--- config.mk ---
export PLATFORM = ihp-sg13g2
export DESIGN_NAME = cam_box_downscale_flat
export DESIGN_NICKNAME = d
export VERILOG_FILES = /design/src/rtl/cam_box_downscale_if.sv /design/src/rtl/cam_box_downscale.sv /design/src/flat_wrapper.sv
export SDC_FILE = /design/constraint.sdc
export NUM_CORES = 2
export LEC_CHECK = 0
export BUFFER_PORTS_ARGS = -buffer_cell sg13g2_buf_1
export CORE_ASPECT_RATIO = 0.5
export CORE_MARGIN = 20
export CORE_UTILIZATION = 40
export CTS_CLUSTER_SIZE = 7
export DETAILED_ROUTE_END_ITERATION = 7
export PLACE_DENSITY_LB_ADDON = 0.3
export SETUP_SLACK_MARGIN = 0.3
export SLEW_MARGIN = 20
export SYNTH_ARGS = -nofsm -noshare
export SYNTH_HDL_FRONTEND = slang
export SYNTH_MEMORY_MAX_BITS = 65536
export SYNTH_SLANG_ARGS = --single-unit
--- constraint.sdc ---
create_clock -name in_pclk -period 2.4 [get_ports in_pclk]
set_input_delay 0.12 -clock in_pclk [delete_from_list [all_inputs] [get_ports in_pclk]]
set_output_delay 0.12 -clock in_pclk [all_outputs]
set_load 0.01 [all_outputs]
--- src/rtl/cam_box_downscale_if.sv ---
// Pixel stream bundle for the box downscaler: cropped input stream in, averaged stream out.
interface cam_box_downscale_if #(
    parameter int P_DEPTH = 10
);
    logic [10:0]        in_x;
    logic [10:0]        in_y;
    logic               in_valid;
    logic [P_DEPTH-1:0] in_data_00;
    logic [P_DEPTH-1:0] in_data_01;
    logic [P_DEPTH-1:0] in_data_10;
    logic [10:0]        out_x;
    logic [10:0]        out_y;
    logic               out_valid;
    logic [P_DEPTH-1:0] out_data_00;
    logic [P_DEPTH-1:0] out_data_01;
    logic [P_DEPTH-1:0] out_data_10;
    logic               out_eof;

    modport master (
        output in_x, in_y, in_valid, in_data_00, in_data_01, in_data_10,
        input  out_x, out_y, out_valid, out_data_00, out_data_01, out_data_10, out_eof
    );

    modport slave (
        input  in_x, in_y, in_valid, in_data_00, in_data_01, in_data_10,
        output out_x, out_y, out_valid, out_data_00, out_data_01, out_data_10, out_eof
    );
endinterface

--- src/rtl/cam_box_downscale.sv ---
// Box-average integer downscaler (S x S blocks, S = 2^SCALE_LOG2) with a line buffer of vertical sums.
// Optional feature macro: CAM_BOX_DOWNSCALE_ROUND_EN selects round-half-up instead of truncation.
module cam_box_downscale #(
    parameter int P_DEPTH    = 10,
    parameter int IN_WIDTH   = 240,
    parameter int IN_HEIGHT  = 540,
    parameter int SCALE_LOG2 = 1
) (
    input  logic                 in_pclk,
    input  logic                 in_rst,
    cam_box_downscale_if.slave   bus
);
    localparam int S     = 1 << SCALE_LOG2;
    localparam int OUT_W = IN_WIDTH >> SCALE_LOG2;
    localparam int OUT_H = IN_HEIGHT >> SCALE_LOG2;
    localparam int AW    = P_DEPTH + 2 * SCALE_LOG2;
    localparam int LBW   = (OUT_W > 1) ? $clog2(OUT_W) : 1;
    localparam logic [10:0] X_LIM  = 11'(OUT_W * S);
    localparam logic [10:0] Y_LIM  = 11'(OUT_H * S);
    localparam logic [10:0] X_LAST = 11'(OUT_W - 1);
    localparam logic [10:0] Y_LAST = 11'(OUT_H - 1);

    logic [SCALE_LOG2-1:0] col_ph, row_ph;
    logic [10:0]           addr, blk_y;
    logic [LBW-1:0]        lb_idx;
    logic                  blk_start, blk_end, row_first, row_last;
    logic                  take, s1_vld_d;
    logic                  armed_q, armed_d;

    logic [2:0][AW-1:0]    pix, hsum, lbsum;
    logic [2:0][AW-1:0]    hacc_q, hacc_d;
    logic [2:0][AW-1:0]    rd_q;
    logic [2:0][AW-1:0]    lb_mem [OUT_W];

    logic                  s1_vld_q, s1_eof_q;
    logic [2:0][AW-1:0]    s1_tot_q;
    logic [10:0]           s1_x_q, s1_y_q;
    logic [2:0][P_DEPTH-1:0] avg;

    logic                  out_valid_q, out_eof_q;
    logic [10:0]           out_x_q, out_y_q;
    logic [2:0][P_DEPTH-1:0] out_d_q;

    always_comb begin
        col_ph    = bus.in_x[SCALE_LOG2-1:0];
        row_ph    = bus.in_y[SCALE_LOG2-1:0];
        addr      = bus.in_x >> SCALE_LOG2;
        blk_y     = bus.in_y >> SCALE_LOG2;
        lb_idx    = addr[LBW-1:0];
        blk_start = (col_ph == '0);
        blk_end   = &col_ph;
        row_first = (row_ph == '0);
        row_last  = &row_ph;
        // After reset nothing is accepted until a block's top-left pixel re-arms the datapath.
        take      = bus.in_valid && (bus.in_x < X_LIM) && (bus.in_y < Y_LIM)
                    && (armed_q || (blk_start && row_first));
        armed_d   = armed_q | take;
        s1_vld_d  = take && blk_end && row_last;
        pix[0]    = AW'(bus.in_data_00);
        pix[1]    = AW'(bus.in_data_01);
        pix[2]    = AW'(bus.in_data_10);
        for (int c = 0; c < 3; c++) begin
            hsum[c]  = blk_start ? pix[c] : hacc_q[c] + pix[c];
            lbsum[c] = rd_q[c] + hsum[c];
        end
        hacc_d = take ? hsum : hacc_q;
    end

    always_ff @(posedge in_pclk) begin
        if (in_rst) begin
            hacc_q  <= '0;
            armed_q <= 1'b0;
        end else begin
            hacc_q  <= hacc_d;
            armed_q <= armed_d;
        end
    end

    // Read is launched on the first column of a block and held; row 0 overwrites, so no clear is needed.
    always_ff @(posedge in_pclk) begin
        if (take && blk_start)
            rd_q <= lb_mem[lb_idx];
        if (take && blk_end && !row_last)
            lb_mem[lb_idx] <= row_first ? hsum : lbsum;
    end

    always_ff @(posedge in_pclk) begin
        if (in_rst) begin
            s1_vld_q <= 1'b0;
            s1_eof_q <= 1'b0;
            s1_tot_q <= '0;
            s1_x_q   <= '0;
            s1_y_q   <= '0;
        end else begin
            s1_vld_q <= s1_vld_d;
            if (s1_vld_d) begin
                s1_tot_q <= lbsum;
                s1_x_q   <= addr;
                s1_y_q   <= blk_y;
                s1_eof_q <= (addr == X_LAST) && (blk_y == Y_LAST);
            end
        end
    end

`ifdef CAM_BOX_DOWNSCALE_ROUND_EN
    localparam logic [AW:0] RND_HALF = (AW + 1)'(1) << (2 * SCALE_LOG2 - 1);
    always_comb begin
        for (int c = 0; c < 3; c++)
            avg[c] = P_DEPTH'(({1'b0, s1_tot_q[c]} + RND_HALF) >> (2 * SCALE_LOG2));
    end
`else
    always_comb begin
        for (int c = 0; c < 3; c++)
            avg[c] = P_DEPTH'(s1_tot_q[c] >> (2 * SCALE_LOG2));
    end
`endif

    always_ff @(posedge in_pclk) begin
        if (in_rst) begin
            out_valid_q <= 1'b0;
            out_eof_q   <= 1'b0;
            out_x_q     <= '0;
            out_y_q     <= '0;
            out_d_q     <= '0;
        end else begin
            out_valid_q <= s1_vld_q;
            out_eof_q   <= s1_vld_q && s1_eof_q;
            if (s1_vld_q) begin
                out_x_q <= s1_x_q;
                out_y_q <= s1_y_q;
                out_d_q <= avg;
            end
        end
    end

    assign bus.out_valid   = out_valid_q;
    assign bus.out_eof     = out_eof_q;
    assign bus.out_x       = out_x_q;
    assign bus.out_y       = out_y_q;
    assign bus.out_data_00 = out_d_q[0];
    assign bus.out_data_01 = out_d_q[1];
    assign bus.out_data_10 = out_d_q[2];
endmodule

--- src/flat_wrapper.sv ---
// flat-port wrapper written by rule: the top's interface ports become plain ports
module cam_box_downscale_flat 
#(
    parameter int P_DEPTH    = 10,
    parameter int IN_WIDTH   = 240,
    parameter int IN_HEIGHT  = 540,
    parameter int SCALE_LOG2 = 1
)
  (in_pclk, in_rst, bus_in_x, bus_in_y, bus_in_valid, bus_in_data_00, bus_in_data_01, bus_in_data_10, bus_out_x, bus_out_y, bus_out_valid, bus_out_data_00, bus_out_data_01, bus_out_data_10, bus_out_eof);
  cam_box_downscale_if #(.P_DEPTH(P_DEPTH)) bus_i ();
  input  logic in_pclk;
  input  logic in_rst;
  input wire logic [$bits(bus_i.in_x)-1:0] bus_in_x;
  input wire logic [$bits(bus_i.in_y)-1:0] bus_in_y;
  input wire logic [$bits(bus_i.in_valid)-1:0] bus_in_valid;
  input wire logic [$bits(bus_i.in_data_00)-1:0] bus_in_data_00;
  input wire logic [$bits(bus_i.in_data_01)-1:0] bus_in_data_01;
  input wire logic [$bits(bus_i.in_data_10)-1:0] bus_in_data_10;
  output wire logic [$bits(bus_i.out_x)-1:0] bus_out_x;
  output wire logic [$bits(bus_i.out_y)-1:0] bus_out_y;
  output wire logic [$bits(bus_i.out_valid)-1:0] bus_out_valid;
  output wire logic [$bits(bus_i.out_data_00)-1:0] bus_out_data_00;
  output wire logic [$bits(bus_i.out_data_01)-1:0] bus_out_data_01;
  output wire logic [$bits(bus_i.out_data_10)-1:0] bus_out_data_10;
  output wire logic [$bits(bus_i.out_eof)-1:0] bus_out_eof;
  assign bus_i.in_x = bus_in_x;
  assign bus_i.in_y = bus_in_y;
  assign bus_i.in_valid = bus_in_valid;
  assign bus_i.in_data_00 = bus_in_data_00;
  assign bus_i.in_data_01 = bus_in_data_01;
  assign bus_i.in_data_10 = bus_in_data_10;
  assign bus_out_x = bus_i.out_x;
  assign bus_out_y = bus_i.out_y;
  assign bus_out_valid = bus_i.out_valid;
  assign bus_out_data_00 = bus_i.out_data_00;
  assign bus_out_data_01 = bus_i.out_data_01;
  assign bus_out_data_10 = bus_i.out_data_10;
  assign bus_out_eof = bus_i.out_eof;
  cam_box_downscale #(.P_DEPTH(P_DEPTH), .IN_WIDTH(IN_WIDTH), .IN_HEIGHT(IN_HEIGHT), .SCALE_LOG2(SCALE_LOG2)) u_core (.in_pclk(in_pclk), .in_rst(in_rst), .bus(bus_i));
endmodule
-- After elaboration in Yosys (flattened, before gate mapping)
Memories as Yosys holds them, arrays and structs flattened. A register that Yosys moved wholly into a read port is not among the register bits.
Index checks and enable logic that the tools add are counted.
- output and inout bits: 54
- memories kept: 1
- input port bits: 55
- bits in registers: 147
- bits in writable memories: 4320
- memory list (memory ; depth ; width ; read ports ; clocked after memory_dff ; write ports ; line ; source):
    u_core.lb_mem ; 120 ; 36 ; 1 ; 1 ; 1 ; cam_box_downscale.sv:33 ; logic [2:0][AW-1:0] lb_mem [OUT_W];
- reductions and logical operators: 12
- bitwise logic cells: 3
- mux-type cells: 6
- $add $sub $neg: 6
- magnitude comparators: 2
- equality and inequality tests: 2
- operators by type and width (kind ; count):
    $add A12 B10 Y12 ; 3
    $add A12 B12 Y12 ; 3
    $mux W12 ; 3
    $mux W36 ; 1
    $lt A11 B10 Y1 const B ; 1
    $lt A11 B8 Y1 const B ; 1
    $eq A10 B7 Y1 const B ; 1
    $eq A10 B9 Y1 const B ; 1
    $logic_and A1 B1 Y1 ; 10
    $mux W1 ; 2
    $not A1 Y1 ; 2
    $logic_not A1 Y1 ; 1
    $logic_or A1 B1 Y1 ; 1
    $or A1 B1 Y1 ; 1

-- Depth between registers and ports, before layout
- depth after elaboration: 8
- depth in mapped cells: 22

-- Least setup slack after synthesis
OpenSTA, ideal clock, no wires.
- path type: register to register
- start: register u_core.hacc_q[1] in the netlist's numbering
- end: register u_core.s1_tot_q, in the netlist u_core.avg[8]
- path slack: 195 ps
- required time: 2280 ps
- clock period less this slack: 2205 ps
- arrival time: 2085 ps
- path buffers: 7
- stages on the path, launching flop included: 21
- path through: dfrbpq_1 -> buf_4 -> a22oi_1 -> buf_4 -> or4_1 -> buf_2 -> a22oi_1 -> buf_4 -> xnor2_1 -> nor2_1 -> xnor2_1 -> buf_1 -> a221oi_1 -> a21oi_2 -> a221oi_1 -> buf_2 -> or3_1 -> buf_2 -> a22oi_1 -> or4_1 -> and4_1
- cells in the longest elaborated chain, start to end: 3
- ends and longest elaborated chain (item ; line ; source):
    from (decl) ; cam_box_downscale.sv:31 ; logic [2:0][AW-1:0] hacc_q, hacc_d;
    from (signal assigned) ; cam_box_downscale.sv:71 ; hacc_q <= '0;
    from (signal assigned) ; cam_box_downscale.sv:74 ; hacc_q <= hacc_d;
    $add A12 B10 Y12 ; cam_box_downscale.sv:63 ; hsum[c] = blk_start ? pix[c] : hacc_q[c] + pix[c];
    $mux W12 ; cam_box_downscale.sv:63 ;
    $add A12 B12 Y12 ; cam_box_downscale.sv:64 ; lbsum[c] = rd_q[c] + hsum[c];
    to (signal assigned) ; cam_box_downscale.sv:97 ; s1_tot_q <= lbsum;
    to (decl) ; cam_box_downscale.sv:36 ; logic [2:0][AW-1:0] s1_tot_q;
Every way passes these cells.
A chain may end at the register's enable or synchronous reset.

-- Final worst setup path
- start: register u_core.hacc_q[25] in the netlist's numbering
- end: register u_core.s1_tot_q, in the netlist u_core.avg[25]
Same word-level chain as after synthesis.

==> key figures <==
Setup path
  • Crit Path Class: register to register
  • Worst Setup Start Kind: register
  • Max incr delay on CP: about 210 ps
  • Crit path DAT: between 3000 and 4000 ps
  • CP Max Fanout: 4
  • Critical path capture point type: register
  • Critical Path RT: 2840 ps
  • Cell mode on critical path: buf_1
  • Worst path slowest cell: dfrbpq_2

CTS
  • Worst-case clock buffer depth: 4
  • CTS Buf Count: 780
  • CTS tree: done
  • Worst-Skew Late Latency: about 570 ps
  • # clock sinks: 4497
  • Reg clk slew, reported paths: ~30 ps
  • Clock Tree Root: buf_16
  • CTS H-tree depth: 7

Timing
  • Least-Margin Pin Slew: approximately 620 ps
  • Final Max Tran Viols: 0
  • Fin crit period: around 3300 ps
  • Fin crit share: 138%
  • Layout Skew: between 40 and 50 ps
  • Hold Slack: 272 ps
  • Fmax: 0.301 GHz
  • Slew headroom: approximately three quarters
  • Fin. Hold Viols: 0
  • Final setup viols: between 2000 and 3000
  • Final worst-path setup slack: -920 ps
  • RSZ-0062 raised after global routing: true
  • Final setup TNS: -551830 ps
  • Max-fanout violation count: 8

Floorplanning
  • Core ar.: ~900000 sq um
  • Core Rows: 176
  • Height of the die: 711 um
  • Tapcell Cnt: 0
  • DIE WIDTH: 1380 um
  • Die area: 981000 sq um
  • # IOs: between 100 and 150
  • Initial core utilization: 40.3%

Synth
  • Synth warnings: 1
  • Sequential cell area fraction in the yosys report: between 60 and 70%
  • Mapped Cells: 20274
  • Post-synthesis simple-gate area fraction: 13.1%
  • Synthesized area: around 360000 sq um
  • Most used DFF post-synth: dfrbpq_1
  • Post-Syn Area per Cell: 17.7 sq um
  • Post-synthesis mux area share: 0.144%
  • Compound-Gate Fraction of Synth Area: about a fifth
  • Largest family of logic cells by synthesized area: compound AO/OA/AOI/OAI gates
  • Distinct cells, synth: 39
  • Number of synthesized register bits: roughly 4500
  • Xor-xnor portion of the synthesized cell area: less than 1%

Final layout
  • Final nets: about 29000
  • Commonest non-fill, non-tap cell in the layout: tiehi
  • P&R area growth vs syn: 36.4%
  • Share of cells above drive strength 1: about 15%
  • Most frequent cells in the layout: 4497 x tiehi, 4492 x dfrbpq_1, 3393 x nand2_1
  • Final core utilization: a little under three fifths

Route
  • WL Metal2: 482000 um
  • ANT nets after route: 0
  • Uppermost layer routed: Metal5
  • Routed wl Metal4: 64800 um
  • DRT Wirelength: ~1100000 um
  • Vias per cell: between 6 and 7
  • Routed len/inst: approximately 37 um
  • DRC viols: 0
  • Detailed Routing Iterations Pass 1: 5
  • Wire length on Metal3: ~500000 um
  • Vias: 180583
  • DR iter-0 viols: 12770

Worst hold path
  • Hold Path Class: register to register

Status
  • Status: finished, violations left
  • Failing checks: fanout limit, setup timing

Placed design
  • Port bufs: between 100 and 150
  • Placer congestion estimate: 0.547
  • Place WS: -1040 ps
  • Dpl hpwl: around 830000 um

Power
  • Cell Pwr Density: ~380 nW/um^2
  • Max VDD drop: about 14 mV
  • Leak: just under 30000 nW

Global routing
  • Grt total ovfl: 0
  • Global-route wire length before repair: between 1500000 and 2000000 um
  • Vias in the first global route: about 180k
  • Largest net degree at the start of global routing: 17
  • Initial antenna violation count: 16
  • GRT Overall Usage: between 10% and 20%

Run
  • Max Cap Viol: 0
[what timing repair did]
| item | CTS | global route |
|---|---|---|
| endpoints found under the setup margin | 4040 | 4344 |
| hold endpoints to repair | 147 | 0 |
| setup buffers | 127 | 72 |
| pin swaps | 209 | 220 |
| hold buffers | 64 | 0 |
| gates resized for setup | 166 | 162 |
[stage by stage]
step / cell area, sq um / power, mW / instances
after floorplan: 393000 / 105 / 24771
after global placement: 447000 / 109 / 27512
after global routing: 491000 / 187 / 28604
final: 491000 / 184 / 28611
after detailed placement: 447000 / 109 / 27514
after CTS: 488000 / 183 / 28531
[per-layer routing]
| metal | vias to the layer above | GRT usage [%] |
|---|---|---|
| Metal1 | 86989 | - |
| Metal5 | - | 0.326 |
| Metal3 | 7271 | 23.5 |
| Metal2 | 86027 | 28.9 |
| Metal4 | 296 | 0.972 |
[state kept, by name (all words and copies together), names as in the netlist, 30 cells and up]
signal and count:
u_core.hacc_q 36, u_core.lb_mem 4320, u_core.rd_q 36, u_core.avg 30
[area by class of cell]
cell class                      instances  area, sq um
Timing Repair Buffer                 5480        81600
Tie cell                             4499        32700
Multi-Input combinational cell      13238       118000
Clock inverter                          1         10.9
Sequential cell                      4497       220000
Fill cell                           46348       401000
Inverter                               63          343
Antenna cell                            8         43.5
Clock buffer                          825        37400
[power by group]
| group | internal [mW] | switching, mW |
|---|---|---|
| Combinational | 2.70 | 4.96 |
| Clock | 49.8 | 24.8 |
| Sequential | 102 | 0.0491 |
| Total | 154 | 29.8 |
[critical path, delay by kind of cell (launching register included)]
| kind | cells | cell delay, ps |
|---|---|---|
| AO/OA/AOI/OAI | 8 | 960 |
| XOR/XNOR | 2 | 260 |
| buffers and inverters | 17 | 1330 |
| flip-flops | 1 | 210 |
| AND/OR/NAND/NOR | 3 | 420 |
[logic make-up (layout without fill, tap and decap cells)]
kind of cell,after synthesis,after routing
xor+xnor,101,101
compound gates,7082,7082
mux,23,23
buf+inv,2537,6369
flops,4497,4497
other cells,2,4507
simple gates,6032,6032
[cell usage after synthesis, drive strengths merged (22+ instances only)]
library cell  instances  share of area (%)
a21oi              1479                3.7
a221oi               32               0.13
a22oi              2419                7.3
and2                 62               0.16
and3                 22              0.078
buf                2474                5.8
dfrbpq             4497                 61
inv                  63              0.095
nand2              3410                6.9
nand2b               85               0.21
nand3                51               0.13
nand4               623                1.9
nor2               1609                3.3
nor2b                22              0.057
nor3                 71               0.19
nor4                 24              0.082
o21ai              3134                7.9
xnor2                83               0.34
[final timing paths]
check / cells past startpoint / end / start / slack [ps]
worst max-delay path: 30 / u_core.avg[25]$_SDFFE_PP0P_ / u_core.hacc_q[25]$_SDFFE_PP0P_ / -920
worst min-delay path: 1 / u_core.s1_x_q[9]$_SDFFE_PP0P_ / u_core.s1_x_q[9]$_SDFFE_PP0P_ / 270
worst min register to register: 1 / u_core.s1_x_q[9]$_SDFFE_PP0P_ / u_core.s1_x_q[9]$_SDFFE_PP0P_ / 270
worst max register to register: 30 / u_core.avg[25]$_SDFFE_PP0P_ / u_core.hacc_q[25]$_SDFFE_PP0P_ / -920
(Power assumes the default switching activity.)
